File: src/rtl/regfile_port_scheduler_if.sv
// Bundle of the scheduler's requester, writeback and register-file signals.
// master = surrounding logic (decode, debug, writeback, registers); slave = scheduler.
interface regfile_port_scheduler_if;
  logic        fetch_req;
  logic [4:0]  fetch_rs1;
  logic [4:0]  fetch_rs2;
  logic        fetch_valid;
  logic [31:0] fetch_rs1_value;
  logic [31:0] fetch_rs2_value;
  logic        fetch_ack;
  logic        dbg_req;
  logic [4:0]  dbg_address;
  logic        dbg_valid;
  logic [31:0] dbg_value;
  logic        wb_valid;
  logic [4:0]  wb_rd;
  logic [31:0] wb_value;
  logic [4:0]  rf_read_address;
  logic [31:0] rf_read_value;
  logic [4:0]  rf_write_address;
  logic [31:0] rf_write_value;

  modport master (
    output fetch_req, fetch_rs1, fetch_rs2, fetch_ack,
    output dbg_req, dbg_address,
    output wb_valid, wb_rd, wb_value,
    output rf_read_value,
    input  fetch_valid, fetch_rs1_value, fetch_rs2_value,
    input  dbg_valid, dbg_value,
    input  rf_read_address, rf_write_address, rf_write_value
  );

  modport slave (
    input  fetch_req, fetch_rs1, fetch_rs2, fetch_ack,
    input  dbg_req, dbg_address,
    input  wb_valid, wb_rd, wb_value,
    input  rf_read_value,
    output fetch_valid, fetch_rs1_value, fetch_rs2_value,
    output dbg_valid, dbg_value,
    output rf_read_address, rf_write_address, rf_write_value
  );
endinterface

File: src/rtl/regfile_port_scheduler.sv
// Shares the single read port of the 32x32 register file between operand fetch
// (rs1 then rs2) and a debug reader; writeback passes straight to the write port.
module regfile_port_scheduler (
  input  logic                     clock,
  input  logic                     reset,
  regfile_port_scheduler_if.slave  bus
);

  typedef enum logic [2:0] {
    S_IDLE       = 3'd0,
    S_FETCH_RS1  = 3'd1,
    S_FETCH_RS2  = 3'd2,
    S_FETCH_HOLD = 3'd3,
    S_DEBUG_READ = 3'd4
  } state_t;

  localparam logic LG_FETCH = 1'b0;
  localparam logic LG_DEBUG = 1'b1;

  state_t      state_q, state_d;
  logic [4:0]  rs1_l_q, rs1_l_d;
  logic [4:0]  rs2_l_q, rs2_l_d;
  logic [4:0]  dbg_l_q, dbg_l_d;
  logic [31:0] op1_q, op1_d;
  logic [31:0] op2_q, op2_d;
  logic [31:0] dbg_value_q, dbg_value_d;
  logic        fetch_valid_q, fetch_valid_d;
  logic        dbg_valid_q, dbg_valid_d;
  logic        last_grant_q, last_grant_d;
  logic        grant_fetch_s;
  logic        grant_dbg_s;
  logic [4:0]  rf_read_address_s;

  // A writeback to a nonzero address this cycle lands in the file at the next edge.
  function automatic logic wb_hit(input logic wb_v, input logic [4:0] wb_a, input logic [4:0] a);
    return wb_v && (wb_a == a) && (a != 5'd0);
  endfunction

  // Value the register will hold after the coming edge.
  function automatic logic [31:0] cap(input logic wb_v, input logic [4:0] wb_a,
                                      input logic [31:0] wb_d, input logic [31:0] rd_d,
                                      input logic [4:0] a);
    return wb_hit(wb_v, wb_a, a) ? wb_d : rd_d;
  endfunction

  // State and datapath registers.
  always_ff @(posedge clock or posedge reset) begin
    if (reset) begin
      state_q       <= S_IDLE;
      rs1_l_q       <= 5'd0;
      rs2_l_q       <= 5'd0;
      dbg_l_q       <= 5'd0;
      op1_q         <= 32'd0;
      op2_q         <= 32'd0;
      dbg_value_q   <= 32'd0;
      fetch_valid_q <= 1'b0;
      dbg_valid_q   <= 1'b0;
      last_grant_q  <= LG_DEBUG;
    end else begin
      state_q       <= state_d;
      rs1_l_q       <= rs1_l_d;
      rs2_l_q       <= rs2_l_d;
      dbg_l_q       <= dbg_l_d;
      op1_q         <= op1_d;
      op2_q         <= op2_d;
      dbg_value_q   <= dbg_value_d;
      fetch_valid_q <= fetch_valid_d;
      dbg_valid_q   <= dbg_valid_d;
      last_grant_q  <= last_grant_d;
    end
  end

  // Arbitration and next-state; on a tie the requester not served last wins.
  always_comb begin
    state_d       = state_q;
    grant_fetch_s = 1'b0;
    grant_dbg_s   = 1'b0;
    case (state_q)
      S_IDLE: begin
        if (bus.fetch_req && bus.dbg_req) begin
          if (last_grant_q == LG_DEBUG) begin
            grant_fetch_s = 1'b1;
          end else begin
            grant_dbg_s = 1'b1;
          end
        end else if (bus.fetch_req) begin
          grant_fetch_s = 1'b1;
        end else if (bus.dbg_req) begin
          grant_dbg_s = 1'b1;
        end else begin
          grant_fetch_s = 1'b0;
        end
        if (grant_fetch_s) begin
          state_d = S_FETCH_RS1;
        end else if (grant_dbg_s) begin
          state_d = S_DEBUG_READ;
        end else begin
          state_d = S_IDLE;
        end
      end
      S_FETCH_RS1: begin
        if (rs1_l_q == rs2_l_q) begin
          state_d = S_FETCH_HOLD;
        end else begin
          state_d = S_FETCH_RS2;
        end
      end
      S_FETCH_RS2:  state_d = S_FETCH_HOLD;
      S_FETCH_HOLD: begin
        if (bus.fetch_ack) begin
          state_d = S_IDLE;
        end else begin
          state_d = S_FETCH_HOLD;
        end
      end
      S_DEBUG_READ: state_d = S_IDLE;
      default:      state_d = S_IDLE;
    endcase
  end

  // Read-port steering, operand capture and snooping of held operands.
  always_comb begin
    rs1_l_d           = rs1_l_q;
    rs2_l_d           = rs2_l_q;
    dbg_l_d           = dbg_l_q;
    op1_d             = op1_q;
    op2_d             = op2_q;
    dbg_value_d       = dbg_value_q;
    last_grant_d      = last_grant_q;
    rf_read_address_s = 5'd0;
    case (state_q)
      S_IDLE: begin
        if (grant_fetch_s) begin
          rs1_l_d      = bus.fetch_rs1;
          rs2_l_d      = bus.fetch_rs2;
          last_grant_d = LG_FETCH;
        end else if (grant_dbg_s) begin
          dbg_l_d      = bus.dbg_address;
          last_grant_d = LG_DEBUG;
        end else begin
          last_grant_d = last_grant_q;
        end
      end
      S_FETCH_RS1: begin
        rf_read_address_s = rs1_l_q;
        op1_d = cap(bus.wb_valid, bus.wb_rd, bus.wb_value, bus.rf_read_value, rs1_l_q);
        if (rs1_l_q == rs2_l_q) begin
          op2_d = cap(bus.wb_valid, bus.wb_rd, bus.wb_value, bus.rf_read_value, rs1_l_q);
        end else begin
          op2_d = op2_q;
        end
      end
      S_FETCH_RS2: begin
        rf_read_address_s = rs2_l_q;
        op2_d = cap(bus.wb_valid, bus.wb_rd, bus.wb_value, bus.rf_read_value, rs2_l_q);
        if (wb_hit(bus.wb_valid, bus.wb_rd, rs1_l_q)) begin
          op1_d = bus.wb_value;
        end else begin
          op1_d = op1_q;
        end
      end
      S_FETCH_HOLD: begin
        if (wb_hit(bus.wb_valid, bus.wb_rd, rs1_l_q)) begin
          op1_d = bus.wb_value;
        end else begin
          op1_d = op1_q;
        end
        if (wb_hit(bus.wb_valid, bus.wb_rd, rs2_l_q)) begin
          op2_d = bus.wb_value;
        end else begin
          op2_d = op2_q;
        end
      end
      S_DEBUG_READ: begin
        rf_read_address_s = dbg_l_q;
        dbg_value_d = cap(bus.wb_valid, bus.wb_rd, bus.wb_value, bus.rf_read_value, dbg_l_q);
      end
      default: rf_read_address_s = 5'd0;
    endcase
    fetch_valid_d = (state_d == S_FETCH_HOLD);
    dbg_valid_d   = (state_q == S_DEBUG_READ);
  end

  assign bus.fetch_valid      = fetch_valid_q;
  assign bus.fetch_rs1_value  = op1_q;
  assign bus.fetch_rs2_value  = op2_q;
  assign bus.dbg_valid        = dbg_valid_q;
  assign bus.dbg_value        = dbg_value_q;
  assign bus.rf_read_address  = rf_read_address_s;
  assign bus.rf_write_address = bus.wb_valid ? bus.wb_rd : 5'd0;
  assign bus.rf_write_value   = bus.wb_value;

endmodule

File: src/flat_wrapper.sv
// flat-port wrapper written by rule: the top's interface ports become plain ports
module regfile_port_scheduler_flat 
  (clock, reset, bus_fetch_req, bus_fetch_rs1, bus_fetch_rs2, bus_fetch_ack, bus_dbg_req, bus_dbg_address, bus_wb_valid, bus_wb_rd, bus_wb_value, bus_rf_read_value, bus_fetch_valid, bus_fetch_rs1_value, bus_fetch_rs2_value, bus_dbg_valid, bus_dbg_value, bus_rf_read_address, bus_rf_write_address, bus_rf_write_value);
  regfile_port_scheduler_if bus_i ();
  input  logic clock;
  input  logic reset;
  input wire logic [$bits(bus_i.fetch_req)-1:0] bus_fetch_req;
  input wire logic [$bits(bus_i.fetch_rs1)-1:0] bus_fetch_rs1;
  input wire logic [$bits(bus_i.fetch_rs2)-1:0] bus_fetch_rs2;
  input wire logic [$bits(bus_i.fetch_ack)-1:0] bus_fetch_ack;
  input wire logic [$bits(bus_i.dbg_req)-1:0] bus_dbg_req;
  input wire logic [$bits(bus_i.dbg_address)-1:0] bus_dbg_address;
  input wire logic [$bits(bus_i.wb_valid)-1:0] bus_wb_valid;
  input wire logic [$bits(bus_i.wb_rd)-1:0] bus_wb_rd;
  input wire logic [$bits(bus_i.wb_value)-1:0] bus_wb_value;
  input wire logic [$bits(bus_i.rf_read_value)-1:0] bus_rf_read_value;
  output wire logic [$bits(bus_i.fetch_valid)-1:0] bus_fetch_valid;
  output wire logic [$bits(bus_i.fetch_rs1_value)-1:0] bus_fetch_rs1_value;
  output wire logic [$bits(bus_i.fetch_rs2_value)-1:0] bus_fetch_rs2_value;
  output wire logic [$bits(bus_i.dbg_valid)-1:0] bus_dbg_valid;
  output wire logic [$bits(bus_i.dbg_value)-1:0] bus_dbg_value;
  output wire logic [$bits(bus_i.rf_read_address)-1:0] bus_rf_read_address;
  output wire logic [$bits(bus_i.rf_write_address)-1:0] bus_rf_write_address;
  output wire logic [$bits(bus_i.rf_write_value)-1:0] bus_rf_write_value;
  assign bus_i.fetch_req = bus_fetch_req;
  assign bus_i.fetch_rs1 = bus_fetch_rs1;
  assign bus_i.fetch_rs2 = bus_fetch_rs2;
  assign bus_i.fetch_ack = bus_fetch_ack;
  assign bus_i.dbg_req = bus_dbg_req;
  assign bus_i.dbg_address = bus_dbg_address;
  assign bus_i.wb_valid = bus_wb_valid;
  assign bus_i.wb_rd = bus_wb_rd;
  assign bus_i.wb_value = bus_wb_value;
  assign bus_i.rf_read_value = bus_rf_read_value;
  assign bus_fetch_valid = bus_i.fetch_valid;
  assign bus_fetch_rs1_value = bus_i.fetch_rs1_value;
  assign bus_fetch_rs2_value = bus_i.fetch_rs2_value;
  assign bus_dbg_valid = bus_i.dbg_valid;
  assign bus_dbg_value = bus_i.dbg_value;
  assign bus_rf_read_address = bus_i.rf_read_address;
  assign bus_rf_write_address = bus_i.rf_write_address;
  assign bus_rf_write_value = bus_i.rf_write_value;
  regfile_port_scheduler u_core (.clock(clock), .reset(reset), .bus(bus_i));
endmodule
File: config.mk
export PLATFORM = asap7
export DESIGN_NAME = regfile_port_scheduler_flat
export DESIGN_NICKNAME = d
export VERILOG_FILES = /design/src/rtl/regfile_port_scheduler_if.sv /design/src/rtl/regfile_port_scheduler.sv /design/src/flat_wrapper.sv
export SDC_FILE = /design/constraint.sdc
export NUM_CORES = 1
export LEC_CHECK = 0
export BUFFER_PORTS_ARGS = -buffer_cell BUFx2_ASAP7_75t_R
export CAP_MARGIN = 20
export CELL_PAD_IN_SITES_DETAIL_PLACEMENT = 0
export CELL_PAD_IN_SITES_GLOBAL_PLACEMENT = 1
export CORE_MARGIN = 1
export CORE_UTILIZATION = 30
export CORNER = WC
export DETAILED_ROUTE_END_ITERATION = 8
export PLACE_DENSITY_LB_ADDON = 0.25
export SKIP_CTS_REPAIR_TIMING = 1
export SLEW_MARGIN = 0
export SYNTH_ARGS = -nofsm -noshare
export SYNTH_HDL_FRONTEND = slang
export SYNTH_SLANG_ARGS = --single-unit
File: constraint.sdc
# times in ps, capacitances in fF
create_clock -name clock -period 930 [get_ports clock]
set_clock_uncertainty 15 [all_clocks]
set_input_delay 186 -clock clock [delete_from_list [all_inputs] [get_ports clock]]
set_output_delay 186 -clock clock [all_outputs]
set_load 0.5 [all_outputs]
==> flow_summary.toml <==
[timing]
max_slew_headroom_pct = 22.9
timing.setup.tns_ps = 0
post-route-min-period_ps = 792
transition_time_at_the_pin_with_the_least_slew_margin_ps = 247
setup_viol = 0
max_freq_ghz = 1.26
layout_worst_path_cycle_share_pct = 85.2
finalHoldViolations = 0
finalMaxSlewViolations = 0
grt_setup_unrepaired = "no"

[clock_tree]
cts.root.buffer_cell = "BUFx4"
clock_tree.htree_level_count = 4
cts_buffers = 17
cts.path.max_buffers = 2
cts_num_sinks = 117
worst_setup_hold_path_clk_slew_ps = 21
clock_latency_ps = 125
clock_tree_from_tritoncts = "done"

[final_layout]
num_antenna_cells = 0
drive_gt1_share_pct = 42.4
layout.cells.most_common = "BUFx2"
most-common-layout-cells = "BUFx2 (244), INVx1 (143), DFFASRHQNx1 (117), TIEHIx1 (117), OA211x2 (90)"
finalNetCount = 1173
area_delta_synth_final_pct = 21.9
fillers = 1937

[detailed_routing]
finalWirelength_mm = 3.27
route.m3.wl_mm = 1.57
drt.antenna.violating_nets = 0
drt-pass1-iter-count = 4
wire_per_inst_um = 2.65
post-route-drc-count = 0
wire_length_the_detailed_router_placed_on_m2_mm = 1.26
detailroute.via_count = 9079
drt_first_iter_violations = 332
dr_wl_m4_um = 325
detail_route.vias_per_cell = 7.35

[worst_setup_path]
worst-setup-path-type = "register to output port"
critPathLaunchType = "register"
worstPathRequired_ps = 729
critPathMaxFanout = 38
arrival_ps = 591
cp_endpoint_kind = "output port"

[synth]
dominant_combinational_cell_family_by_area_after_synthesis = "compound AO/OA/AOI/OAI gates"
synth-compound-area-share_pct = 29.5
synthXorXnorAreaFrac_pct = 2.12
syn_inst = 807
synth_seq_area_share_pct = 40.8
synthDistinctLibCells = 38
synth.area.top_cells = "DFFASRHQNx1 (41%), OA211x2 (9.7%), INVx1 (5.9%)"
syn_area_um2 = 109
synth-adder-area-share_pct = 0
synth_simple_gate_area_share_pct = 13.8
postSynthRegisterBits = 117
mean_post_synth_cell_area_um2 = 0.135
synthDominantAreaCellType = "DFFASRHQNx1"
yosys.area.top_type_share_pct = 40.8
synth.yosys.warnings = 1

[pwr]
worst_ir_drop_vdd_v = 0.00130
p_leak_nw = 1250
total_power_w = 0.000753
power.density_nw_per_um2 = 5690

[placed_design]
hpwl_mm = 2.23
place.gp.congestion = 0.551
port-buffer-count = 229

[hold_path]
worstHoldPathType = "register to register"

[run]
cap_viol_max_count = 0

[floorplan]
fp-row-count = 70
floorplan.die.height_um = 21.0
initial_utilization_pct = 30.3
floorplan.die_area_um2 = 442
io_pins = 230
floorplan.core_area_um2 = 359
horizontal_extent_of_the_die_um = 21.0

[grt]
first_global_vias = 8226
maximum_number_of_pins_on_one_net_before_global_route_repair = 75
gr-usage-all-layers_pct = 8.92
grt_first_pass_wirelength_mm = 4.78
global_route.overflow_total = 0

[status]
outcome = "finished, final reports clean"
registers in the layout, indices dropped and copies added (netlist names):
signal / cells
u_core.dbg_l_q: 5
u_core.bus.dbg_value: 32
u_core.bus.dbg_valid: 1
u_core.rs1_l_q: 5
u_core.bus.fetch_rs1_value: 32
u_core.bus.fetch_rs2_value: 32
u_core.bus.fetch_valid: 1
u_core.state_q: 3
u_core.last_grant_q: 1
u_core.rs2_l_q: 5
where the power goes:
part,leakage [nW],internal [W],switching (W)
registers,297,0.000206,0.0000433
clock network,106,0.0000901,0.0000472
logic,842,0.000201,0.000164
total,1250,0.000497,0.000255
synth_stat cells, drive strengths merged:
| library cell | n |
|---|---|
| AND2 | 18 |
| AND3 | 13 |
| AND4 | 4 |
| AND5 | 1 |
| AO21 | 36 |
| AO22 | 5 |
| AO221 | 32 |
| AO31 | 1 |
| AOI21 | 38 |
| AOI22 | 1 |
| BUF | 100 |
| DFFASRHQN | 117 |
| INV | 146 |
| NAND2 | 46 |
| NAND3 | 1 |
| NOR2 | 33 |
| NOR3 | 4 |
| OA21 | 23 |
| OA211 | 90 |
| OA222 | 1 |
| OA33 | 32 |
| OAI21 | 3 |
| OAI22 | 5 |
| OR2 | 11 |
| OR3 | 29 |
| OR4 | 1 |
| OR5 | 1 |
| TIEHI | 1 |
| XNOR2 | 10 |
| XOR2 | 4 |
critical path, cell delays in order (launching register included):
cell and delay (ps):
DFFASRHQNx1 130, NAND2x1 49, OR2x2 77, INVx2 104
AO22x1 69, BUFx2 33
area by class of cell:
| cell class | count | area (um2) | share of cell area, % |
|---|---|---|---|
| timing repair buffer | 241 | 17.7 | 13.4 |
| multi-input combinational | 443 | 49.4 | 37.3 |
| inverter | 146 | 6.46 | 4.88 |
| tie | 117 | 5.12 | 3.86 |
| sequential | 117 | 44.4 | 33.5 |
| clock buffer | 31 | 5.35 | 4.04 |
| tap | 140 | 4.08 | 3.08 |
cells by family after synthesis:
group                     after synthesis
other                                   1
and+or+nand+nor                       162
DFF                                   117
AOI/OAI and AO/OA                     267
xor gates and xnor gates               14
buffers and inverters                 246
through the flow:
step	instances	setup WS (ps)	util [%]	hold slack (ps)	cell area, um2
after floorplan	923	17.0	-	65.7	114
after global placement	1204	189	35.4	68.5	127
after detailed placement	1204	183	35.4	69.4	127
after CTS	1235	131	36.9	69.5	132
after global routing	1235	107	36.9	69.4	132
final	1235	138	36.9	68.5	132
per-layer routing:
layer,share of wire (%),global-route usage [%],up-vias
M3,48,17.7,650
M5,3.5,2.41,0
M1,-,-,3209
M4,9.9,3.07,135
M7,0,0,-
M6,0,0,0
M2,38,20.4,5085
final timing paths:
kind	cells after the start	end	slack [ps]	start
max	5	bus_rf_read_address[2]	138	u_core.state_q[1]
min	1	u_core.bus.dbg_value[27]	68	u_core.bus.dbg_value[27]
max reg2reg	7	u_core.bus.fetch_rs2_value[13]	256	u_core.rs1_l_q[0]
min reg2reg	1	u_core.bus.dbg_value[27]	68	u_core.bus.dbg_value[27]
max in group asynchronous	3	u_core.bus.dbg_value[24]	623	reset
min in group asynchronous	2	u_core.bus.dbg_valid	88	reset
No activity file was read; power rests on OpenSTA's default activity.
